[src/rtl/fp_mult_pkg.sv]
// fp_mult_pkg: shared IEEE-754 single-precision types, status bit indices and checker types
package fp_mult_pkg;
  typedef struct packed {
    logic        sign;
    logic [7:0]  exponent;
    logic [22:0] mantissa;
  } ieee_single_precision;
  typedef enum logic [1:0] {ROUND_NEAREST_EVEN, ROUND_ZERO, ROUND_UP, ROUND_DOWN} round_values;
  localparam int ZERO = 0;
  localparam int INF = 1;
  localparam int NAN = 2;
  localparam int TINY = 3;
  localparam int HUGE = 4;
  localparam int INEXACT = 5;
  typedef enum logic [1:0] {IDLE, RUN, HOLD} chk_state_e;
  typedef struct packed {
    logic        valid;
    logic [31:0] a;
    logic [31:0] b;
    logic [31:0] z;
    logic [31:0] z_ref;
    logic [7:0]  status;
  } chk_txn_t;
  function automatic logic is_nan(input ieee_single_precision v);
    return v.exponent == 8'hFF && v.mantissa != '0;
  endfunction
  function automatic logic is_inf(input ieee_single_precision v);
    return v.exponent == 8'hFF && v.mantissa == '0;
  endfunction
  function automatic logic is_zero(input ieee_single_precision v);
    return v.exponent == '0 && v.mantissa == '0;
  endfunction
endpackage

[src/rtl/fp_class_check.sv]
// fp_class_check: flags a result whose zero/inf/nan status bits disagree with its class
module fp_class_check
  import fp_mult_pkg::*;
(
  input  logic [31:0]     z,
  input  logic [NAN:ZERO] status,
  output logic            fmis
);
  always_comb fmis = status[ZERO] != is_zero(z) || status[INF] != is_inf(z) || status[NAN] != is_nan(z);
endmodule

[config.mk]
export PLATFORM = asap7
export DESIGN_NAME = fp_class_check
export DESIGN_NICKNAME = d
export VERILOG_FILES = /design/src/rtl/fp_mult_pkg.sv /design/src/rtl/fp_class_check.sv
export SDC_FILE = /design/constraint.sdc
export NUM_CORES = 1
export LEC_CHECK = 0
export BUFFER_PORTS_ARGS = -buffer_cell BUFx4_ASAP7_75t_R
export CAP_MARGIN = 20
export CORE_AREA = 3 3 7.1 7.3
export CORNER = BC
export DETAILED_ROUTE_END_ITERATION = 8
export DIE_AREA = 0 0 10.1 10.3
export GPL_TIMING_DRIVEN = 0
export PLACE_DENSITY = 0.5
export SYNTH_ARGS = -nofsm -noshare
export SYNTH_HDL_FRONTEND = slang
export SYNTH_SLANG_ARGS = --single-unit
[constraint.sdc]
# times in ps, capacitances in fF
create_clock -name vclk -period 100
set_input_delay 0 -clock vclk [all_inputs]
set_output_delay 0 -clock vclk [all_outputs]
set_load 5 [all_outputs]
==> results of run 1 <==
-- how the worst max path moves through the flow --
stage	depth (start not counted)	slack (ps)	to	startpoint
final	7	-31	fmis	z[28]
after global routing	7	-35	fmis	z[30]
after CTS	7	-36	fmis	z[6]
after detailed placement	7	-45	fmis	z[30]
after global placement	7	-45	fmis	z[30]
after floorplan	5	-11	fmis	z[30]
-- Yosys cell counts, drive strengths merged --
cell type,number
OA211,1
AND2,1
NOR2,1
XNOR2,1
AO21,1
NOR3,1
OR5,3
OR4,7
INV,2
OA21,1
NAND2,3
OR3,1
AND4,2
-- logic make-up (layout without fill, tap and decap cells) --
kind of cell | Yosys count | count (layout)
simple gates | 19 | 19
buf+inv | 2 | 37
compound gates | 3 | 3
xor+xnor | 1 | 1
-- layout by cell type, fill, tap and decap left out, types with 2 or more instances in the layout --
cell type	synthesis	routed
AND4x1	2	2
BUFx4	0	14
BUFx4f	0	13
BUFx6f	0	8
INVx1	2	2
NAND2x1	3	3
OR4x1	7	7
OR5x1	3	3
-- report_power, final --
group / internal, mW / switching, mW / total (mW)
Clock: 0 / 0 / 0
Sequential: 0 / 0 / 0
Combinational: 0.0519 / 0.0143 / 0.0662
-- metrics by stage --
step | cells | power (mW) | hold slack [ps]
floorplan | 25 | 0.009263 | 35.25
global placement | 90 | 0.06083 | 66.86
detailed placement | 90 | 0.06105 | 67.11
CTS | 90 | 0.06356 | 59.51
global route | 90 | 0.06825 | 62.19
finish | 90 | 0.06622 | 60.45
-- worst min-delay path, stage by stage --
cell	delay, ps
BUFx4	15
OR5x1	14
OA211x2	17
BUFx6f	13
-- cell type report --
cell class / count / area, um^2
tap: 30 / 0.8748
inverter: 2 / 0.08748
multi-input combinational: 23 / 2.435
timing repair buffer: 35 / 4.112
fill: 97 / 8.894
-- per-layer routing --
layer  up-vias  global-route usage [%]  wire, um
M1         176                       -         -
M2         184                   2.840        52
M3          43                   1.759        38
M4          11                   4.361        66
M5           0                   1.216        19
M6           0                       0         0
M7           -                       0         0
-- timing repair --
item / in CTS / in global routing
setup buffers: 0 / 0
endpoints found under the setup margin: 1 / 1
pin swaps: 14 / 12
resized for setup: 20 / 9
==> impl_metrics.json, run 1 <==
{
  "routed_wl_um": 176,
  "crit_buf_inv": 2,
  "finalInstanceArea_um2": 7.509,
  "rows": 15,
  "slowest_delay_ps": 26,
  "holdPathStages": 4,
  "yosys_warnings": 1,
  "finalHoldViolations": 0,
  "worstSetupPathType": "primary input to primary output",
  "finalWorstSetupSlack_ps": -31.46,
  "finish.net_count": 97,
  "final_max_slew_viol_count": 0,
  "drc_errors": 0,
  "dieArea_um2": 104.0,
  "period_share_pct": 131.5,
  "crit_chain": "BUFx4f -> AND4x1 -> AND2x2 -> XNOR2x2 -> OA21x2 -> OA211x2 -> BUFx6f",
  "worstPathArrival_ps": 131,
  "cpMaxStageDelayCell": "AND4x1",
  "synth_area_leader_cell": "OR4x1",
  "ys_types": 13,
  "synth_top_cells_by_area": "OR4x1 (28%), OR5x1 (14%), NAND2x1 (10%)",
  "synthSimpleGateAreaFrac_pct": 78.03,
  "dr.pass1.iters": 1,
  "grt_pass1_vias": 407,
  "fmax_mhz": 7607,
  "utilization_pct": 45.78,
  "drive_gt1_share_pct": 66.67,
  "n_antenna_cell": 0,
  "synth_fp_nets": 60,
  "drt_iter0_drc": 0,
  "ant_nets": 0,
  "violations": "setup timing",
  "synth_comb_area_leader": "simple AND/OR/NAND/NOR gates",
  "leakagePower_nw": 5.026,
  "crit_fanout": 2,
  "area.sequential_um2": 0,
  "rsz0062_at_grt": "true",
  "io_pins": 36,
  "grt_max_degree": 5,
  "die_h_um": 10.30,
  "min_to": "fmis",
  "vias_per_cell": 4.600,
  "setup_viol": 1,
  "grt_pass1_wl_um": 242,
  "yosys.area_share.xor_xnor_pct": 6.358,
  "synth_seq_area_share_pct": 0,
  "post_dp_cell_area_um2": 6.969,
  "crit_required_ps": 100,
  "netlist_instances": 25,
  "die_x_um": 10.10,
  "outcome": "complete, but fails checks",
  "grt_usage_pct": 1.909,
  "initial_core_util_pct": 15.38,
  "slew_headroom_pct": 93.24,
  "pre_cts_ws_ps": -44.61,
  "critPathLaunchType": "primary input",
  "hold_class": "primary input to primary output",
  "cp_top_family": "simple AND/OR/NAND/NOR gates",
  "drv_cap": 0,
  "holdBufCountCts": 0,
  "clkbuf_count": 0,
  "hold_start": "status[1]",
  "hpwl_um": 172.1,
  "port_buffers": 35,
  "synth_compound_area_share_pct": 12.14,
  "min_period_ps": 131.5,
  "wire_per_inst_um": 1.956,
  "finalSetupTns_ps": -31.46,
  "worstMarginPinSlew_ps": 21.63,
  "coreArea_um2": 16.40,
  "routabilityCongestion": 0.4818,
  "syn_to_final_growth_pct": 197.7,
  "syn_area_um2": 2.522,
  "end_kind": "primary output",
  "seq_cell_count": 0,
  "grt-ovfl-total": 0,
  "syn_avg_cell_area_um2": 0.1009,
  "vias": 414,
  "yosysTopAreaCellShare_pct": 28.32,
  "synth_adder_area_share_pct": 0,
  "p_per_area_nw_per_um2": 8819,
  "vdd_ir_drop_max_v": 0.001403
}
(Power assumes the default switching activity.)
==> run 2, diff against run 1 <==
- PLACE_DENSITY: 0.5 -> 0.54
- SETUP_SLACK_MARGIN: default -> 15.0
==> run 2 against run 1 <==
Net effect:
- the flow still finishes with violations (setup timing)
- design area fell by 1.2%
- non-clock buffer count did not move
- worst hold slack got worse by 0.24 ps
- first-iteration DRC count rose by 3
- clock-buffer cell count did not move
- flip-flop and latch count did not move
- combinational power fell by 2%
- largest cell class unchanged
- highest routed layer unchanged
==> impl_metrics.json, run 2 (same netlist as run 1, synthesis figures left out) <==
{
  "holdBufCountCts": 0,
  "initial_core_util_pct": 15.38,
  "cts_setup_buffers": 0,
  "seq_cell_count": 0,
  "period_share_pct": 132.1,
  "die_h_um": 10.30,
  "min_to": "fmis",
  "fin_cells": 90,
  "finalHoldViolations": 0,
  "holdPathStages": 4,
  "fillCellCount": 100,
  "dr.pass1.iters": 2,
  "port_buffers": 35,
  "dp.cells": 90,
  "pre_cts_ws_ps": -44.14,
  "crit_buf_inv": 2,
  "clkbuf_count": 0,
  "setup_viol": 1,
  "drc_errors": 0,
  "cpMaxStageDelayCell": "AND4x1",
  "leakagePower_nw": 4.896,
  "multi_input_area_um2": 2.435,
  "syn_to_final_growth_pct": 194.3,
  "worstMarginPinSlew_ps": 21.78,
  "cp_top_family": "simple AND/OR/NAND/NOR gates",
  "drv_cap": 0,
  "final_cell_mix": "BUFx4f (16), BUFx4 (14), OR4x1 (7), BUFx6f (5)",
  "hpwl_um": 169.3,
  "cp.depth": 7,
  "grt-ovfl-total": 0,
  "p_per_area_nw_per_um2": 8718,
  "finalWorstSetupSlack_ps": -32.06,
  "routed_wl_um": 172,
  "dieArea_um2": 104.0,
  "crit_fanout": 2,
  "crit_required_ps": 100,
  "drive_gt1_share_pct": 66.67,
  "violations": "setup timing",
  "worstPathArrival_ps": 132,
  "whs_ps": 60.22,
  "coreArea_um2": 16.40,
  "vias": 401,
  "finish.net_count": 97,
  "fmax_mhz": 7572,
  "drt_iter0_drc": 3,
  "final_common_cell": "BUFx4f",
  "final_max_slew_viol_count": 0,
  "finalInstanceArea_um2": 7.421,
  "crit_chain": "BUFx4f -> AND4x1 -> AND2x2 -> XNOR2x2 -> OA21x2 -> OA211x2 -> BUFx6f",
  "slew_headroom_pct": 93.19,
  "routabilityCongestion": 0.4782,
  "hold_class": "primary input to primary output",
  "slowest_delay_ps": 26,
  "die_x_um": 10.10,
  "hold_start": "status[1]",
  "cp-startpoint": "z[26]",
  "grt_pass1_wl_um": 238,
  "critPathLaunchType": "primary input",
  "grt_max_degree": 5,
  "n_antenna_cell": 0,
  "end_kind": "primary output",
  "vdd_ir_drop_max_v": 0.001072,
  "grt_usage_pct": 1.889,
  "area.sequential_um2": 0,
  "rsz0062_at_grt": "true",
  "io_pins": 36,
  "grt_pass1_vias": 466,
  "min_period_ps": 132.1,
  "outcome": "complete, but fails checks",
  "wire_per_inst_um": 1.911,
  "ant_nets": 0,
  "post_dp_cell_area_um2": 6.969,
  "rows": 15,
  "vias_per_cell": 4.456,
  "utilization_pct": 45.24,
  "worstSetupPathType": "primary input to primary output"
}
run 2: per-stage QoR:
step           TNS, ps  power [mW]
3_5_place_dp    -44.14     0.06116
4_1_cts         -35.69     0.06427
2_1_floorplan   -10.99    0.009263
6_report        -32.06     0.06470
3_3_place_gp    -44.43     0.06071
5_1_grt         -34.58     0.06686
run 2: worst max path at each step:
stage	endpoint	slack, ps
after global placement	fmis	-44
after floorplan	fmis	-11
after detailed placement	fmis	-44
after global routing	fmis	-35
after CTS	fmis	-36
final	fmis	-32
run 2: area by class of cell:
cell class,count,area share [%]
Inverter,2,1.179
Multi-Input combinational cell,23,32.81
Tap cell,30,11.79
Timing Repair Buffer,35,54.22
run 2: worst min-delay path: stages:
cell	delay (ps)
BUFx4	15
OR5x1	14
OA211x2	17
BUFx6f	13
run 2: routing by layer:
layer / vias to the layer above / wire, um / track usage (%) / part of all wire (%)
M1: 176 / - / - / -
M3: 39 / 36 / 1.844 / 21
M4: 16 / 51 / 2.868 / 30
M2: 170 / 44 / 2.840 / 26
M6: 0 / 0 / 0 / 0
M5: 0 / 39 / 2.432 / 23
M7: - / 0 / 0 / 0
run 2: report_power, final:
part | switching (mW) | leakage (nW) | internal [mW]
registers | 0 | 0 | 0
clock network | 0 | 0 | 0
logic | 0.0144 | 4.90 | 0.0503
run 2: repair_timing:
item                       in CTS  in global routing
resized for setup              22                  4
pin swaps                      14                 11
setup endpoints to repair       1                  1
==> run 3, diff against run 2 <==
- PLACE_DENSITY: 0.54 -> 0.52
- SLEW_MARGIN: default -> 20
- clock period: 100 -> 135 ps (I/O delays scaled with it)
==> run 3 against run 2 <==
Net effect:
- the run now ends clean
- clock-buffer cell count stayed put
- final cell count stayed put
- design area is 0.98% higher
- largest power group unchanged
- highest routed layer unchanged
==> impl_metrics.json, run 3 (same netlist as run 1, synthesis figures left out) <==
{
  "post_dp_cell_area_um2": 6.969,
  "syn_to_final_growth_pct": 197.1,
  "p_per_area_nw_per_um2": 6554,
  "slew_headroom_pct": 93.08,
  "fillCellCount": 100,
  "pre_cts_ws_ps": -17.69,
  "vias_per_cell": 4.744,
  "drv_cap": 0,
  "finish.net_count": 97,
  "outcome": "completed",
  "grt_pass1_vias": 437,
  "area.sequential_um2": 0,
  "seq_cell_count": 0,
  "drive_gt1_share_pct": 66.67,
  "clkbuf_count": 0,
  "min_period_ps": 131.5,
  "wire_per_inst_um": 1.978,
  "end_kind": "primary output",
  "worstPathArrival_ps": 132,
  "ant_nets": 0,
  "finalHoldViolations": 0,
  "finalSetupTns_ps": 0,
  "rows": 15,
  "fmax_mhz": 7604,
  "route.m3.wl_um": 50,
  "finalWorstSetupSlack_ps": 3.495,
  "crit_fanout": 2,
  "grt_usage_pct": 1.882,
  "die_h_um": 10.30,
  "rsz0062_at_grt": "true",
  "hold_start": "status[1]",
  "vdd_ir_drop_max_v": 0.001297,
  "die_x_um": 10.10,
  "worstSetupPathType": "primary input to primary output",
  "finalInstanceArea_um2": 7.494,
  "power_mw": 0.04911,
  "utilization_pct": 45.69,
  "crit_chain": "BUFx6f -> AND4x1 -> AND2x2 -> XNOR2x2 -> OA21x2 -> OA211x2 -> BUFx6f",
  "fin_cells": 90,
  "routed_wl_um": 178,
  "wl_m4_um": 48,
  "cp-startpoint": "z[28]",
  "hold_class": "primary input to primary output",
  "crit_buf_inv": 2,
  "n_antenna_cell": 0,
  "coreArea_um2": 16.40,
  "multi_input_area_um2": 2.435,
  "routabilityCongestion": 0.4557,
  "critPathLaunchType": "primary input",
  "final_common_cell": "BUFx4",
  "worstMarginPinSlew_ps": 22.13,
  "critPathMostFrequentCell": "BUFx6f",
  "dr.pass1.iters": 1,
  "whs_ps": 61.17,
  "crit_required_ps": 135,
  "cp_top_family": "simple AND/OR/NAND/NOR gates",
  "grt_pass1_wl_um": 238,
  "grt-ovfl-total": 0,
  "port_buffers": 35,
  "hpwl_um": 171.7,
  "cts_setup_buffers": 0,
  "vias": 427,
  "cpMaxStageDelayCell": "AND4x1",
  "drc_errors": 0,
  "setup_viol": 0,
  "period_share_pct": 97.41,
  "grt_max_degree": 5,
  "leakagePower_nw": 5.012,
  "slowest_delay_ps": 25,
  "wl_m2_um": 38,
  "drt_iter0_drc": 0,
  "io_pins": 36,
  "final_cell_mix": "BUFx4 (15), BUFx4f (12), BUFx6f (8), OR4x1 (7)",
  "dp.cells": 90,
  "initial_core_util_pct": 15.38,
  "final_max_slew_viol_count": 0,
  "dieArea_um2": 104.0
}
-- run 3: cell count changes in the layout (fill, tap and decap cells not counted) --
cell	delta
BUFx4	+1
BUFx4f	-4
BUFx6f	+3
-- run 3: final timing paths --
| check | to | depth (start not counted) |
|---|---|---|
| min | fmis | 4 |
| max | fmis | 7 |
-- run 3: report_power, final --
group | leakage (nW) | internal, mW | switching [mW]
registers | 0 | 0 | 0
clock network | 0 | 0 | 0
logic | 5.01 | 0.0384 | 0.0107
total | 5.01 | 0.0384 | 0.0107
-- run 3: layer usage --
layer / part of all wire (%) / global-route usage [%] / up-vias
M2: 21 / 2.172 / 189
M1: - / - / 176
M5: 22 / 2.432 / 0
M4: 27 / 2.908 / 23
M6: 0 / 0 / 0
M7: 0 / 0 / -
M3: 28 / 2.355 / 39
-- run 3: final cells by class --
type	instances	area share [%]
repair buffers	35	54.67
multi-input cells	23	32.49
well taps	30	11.67
inverters	2	1.167
-- run 3: repair_timing --
action                                  CTS  global route
hold buffers                              0             0
resized for setup                        28             0
pin swaps                                14             0
endpoints found under the setup margin    1             1
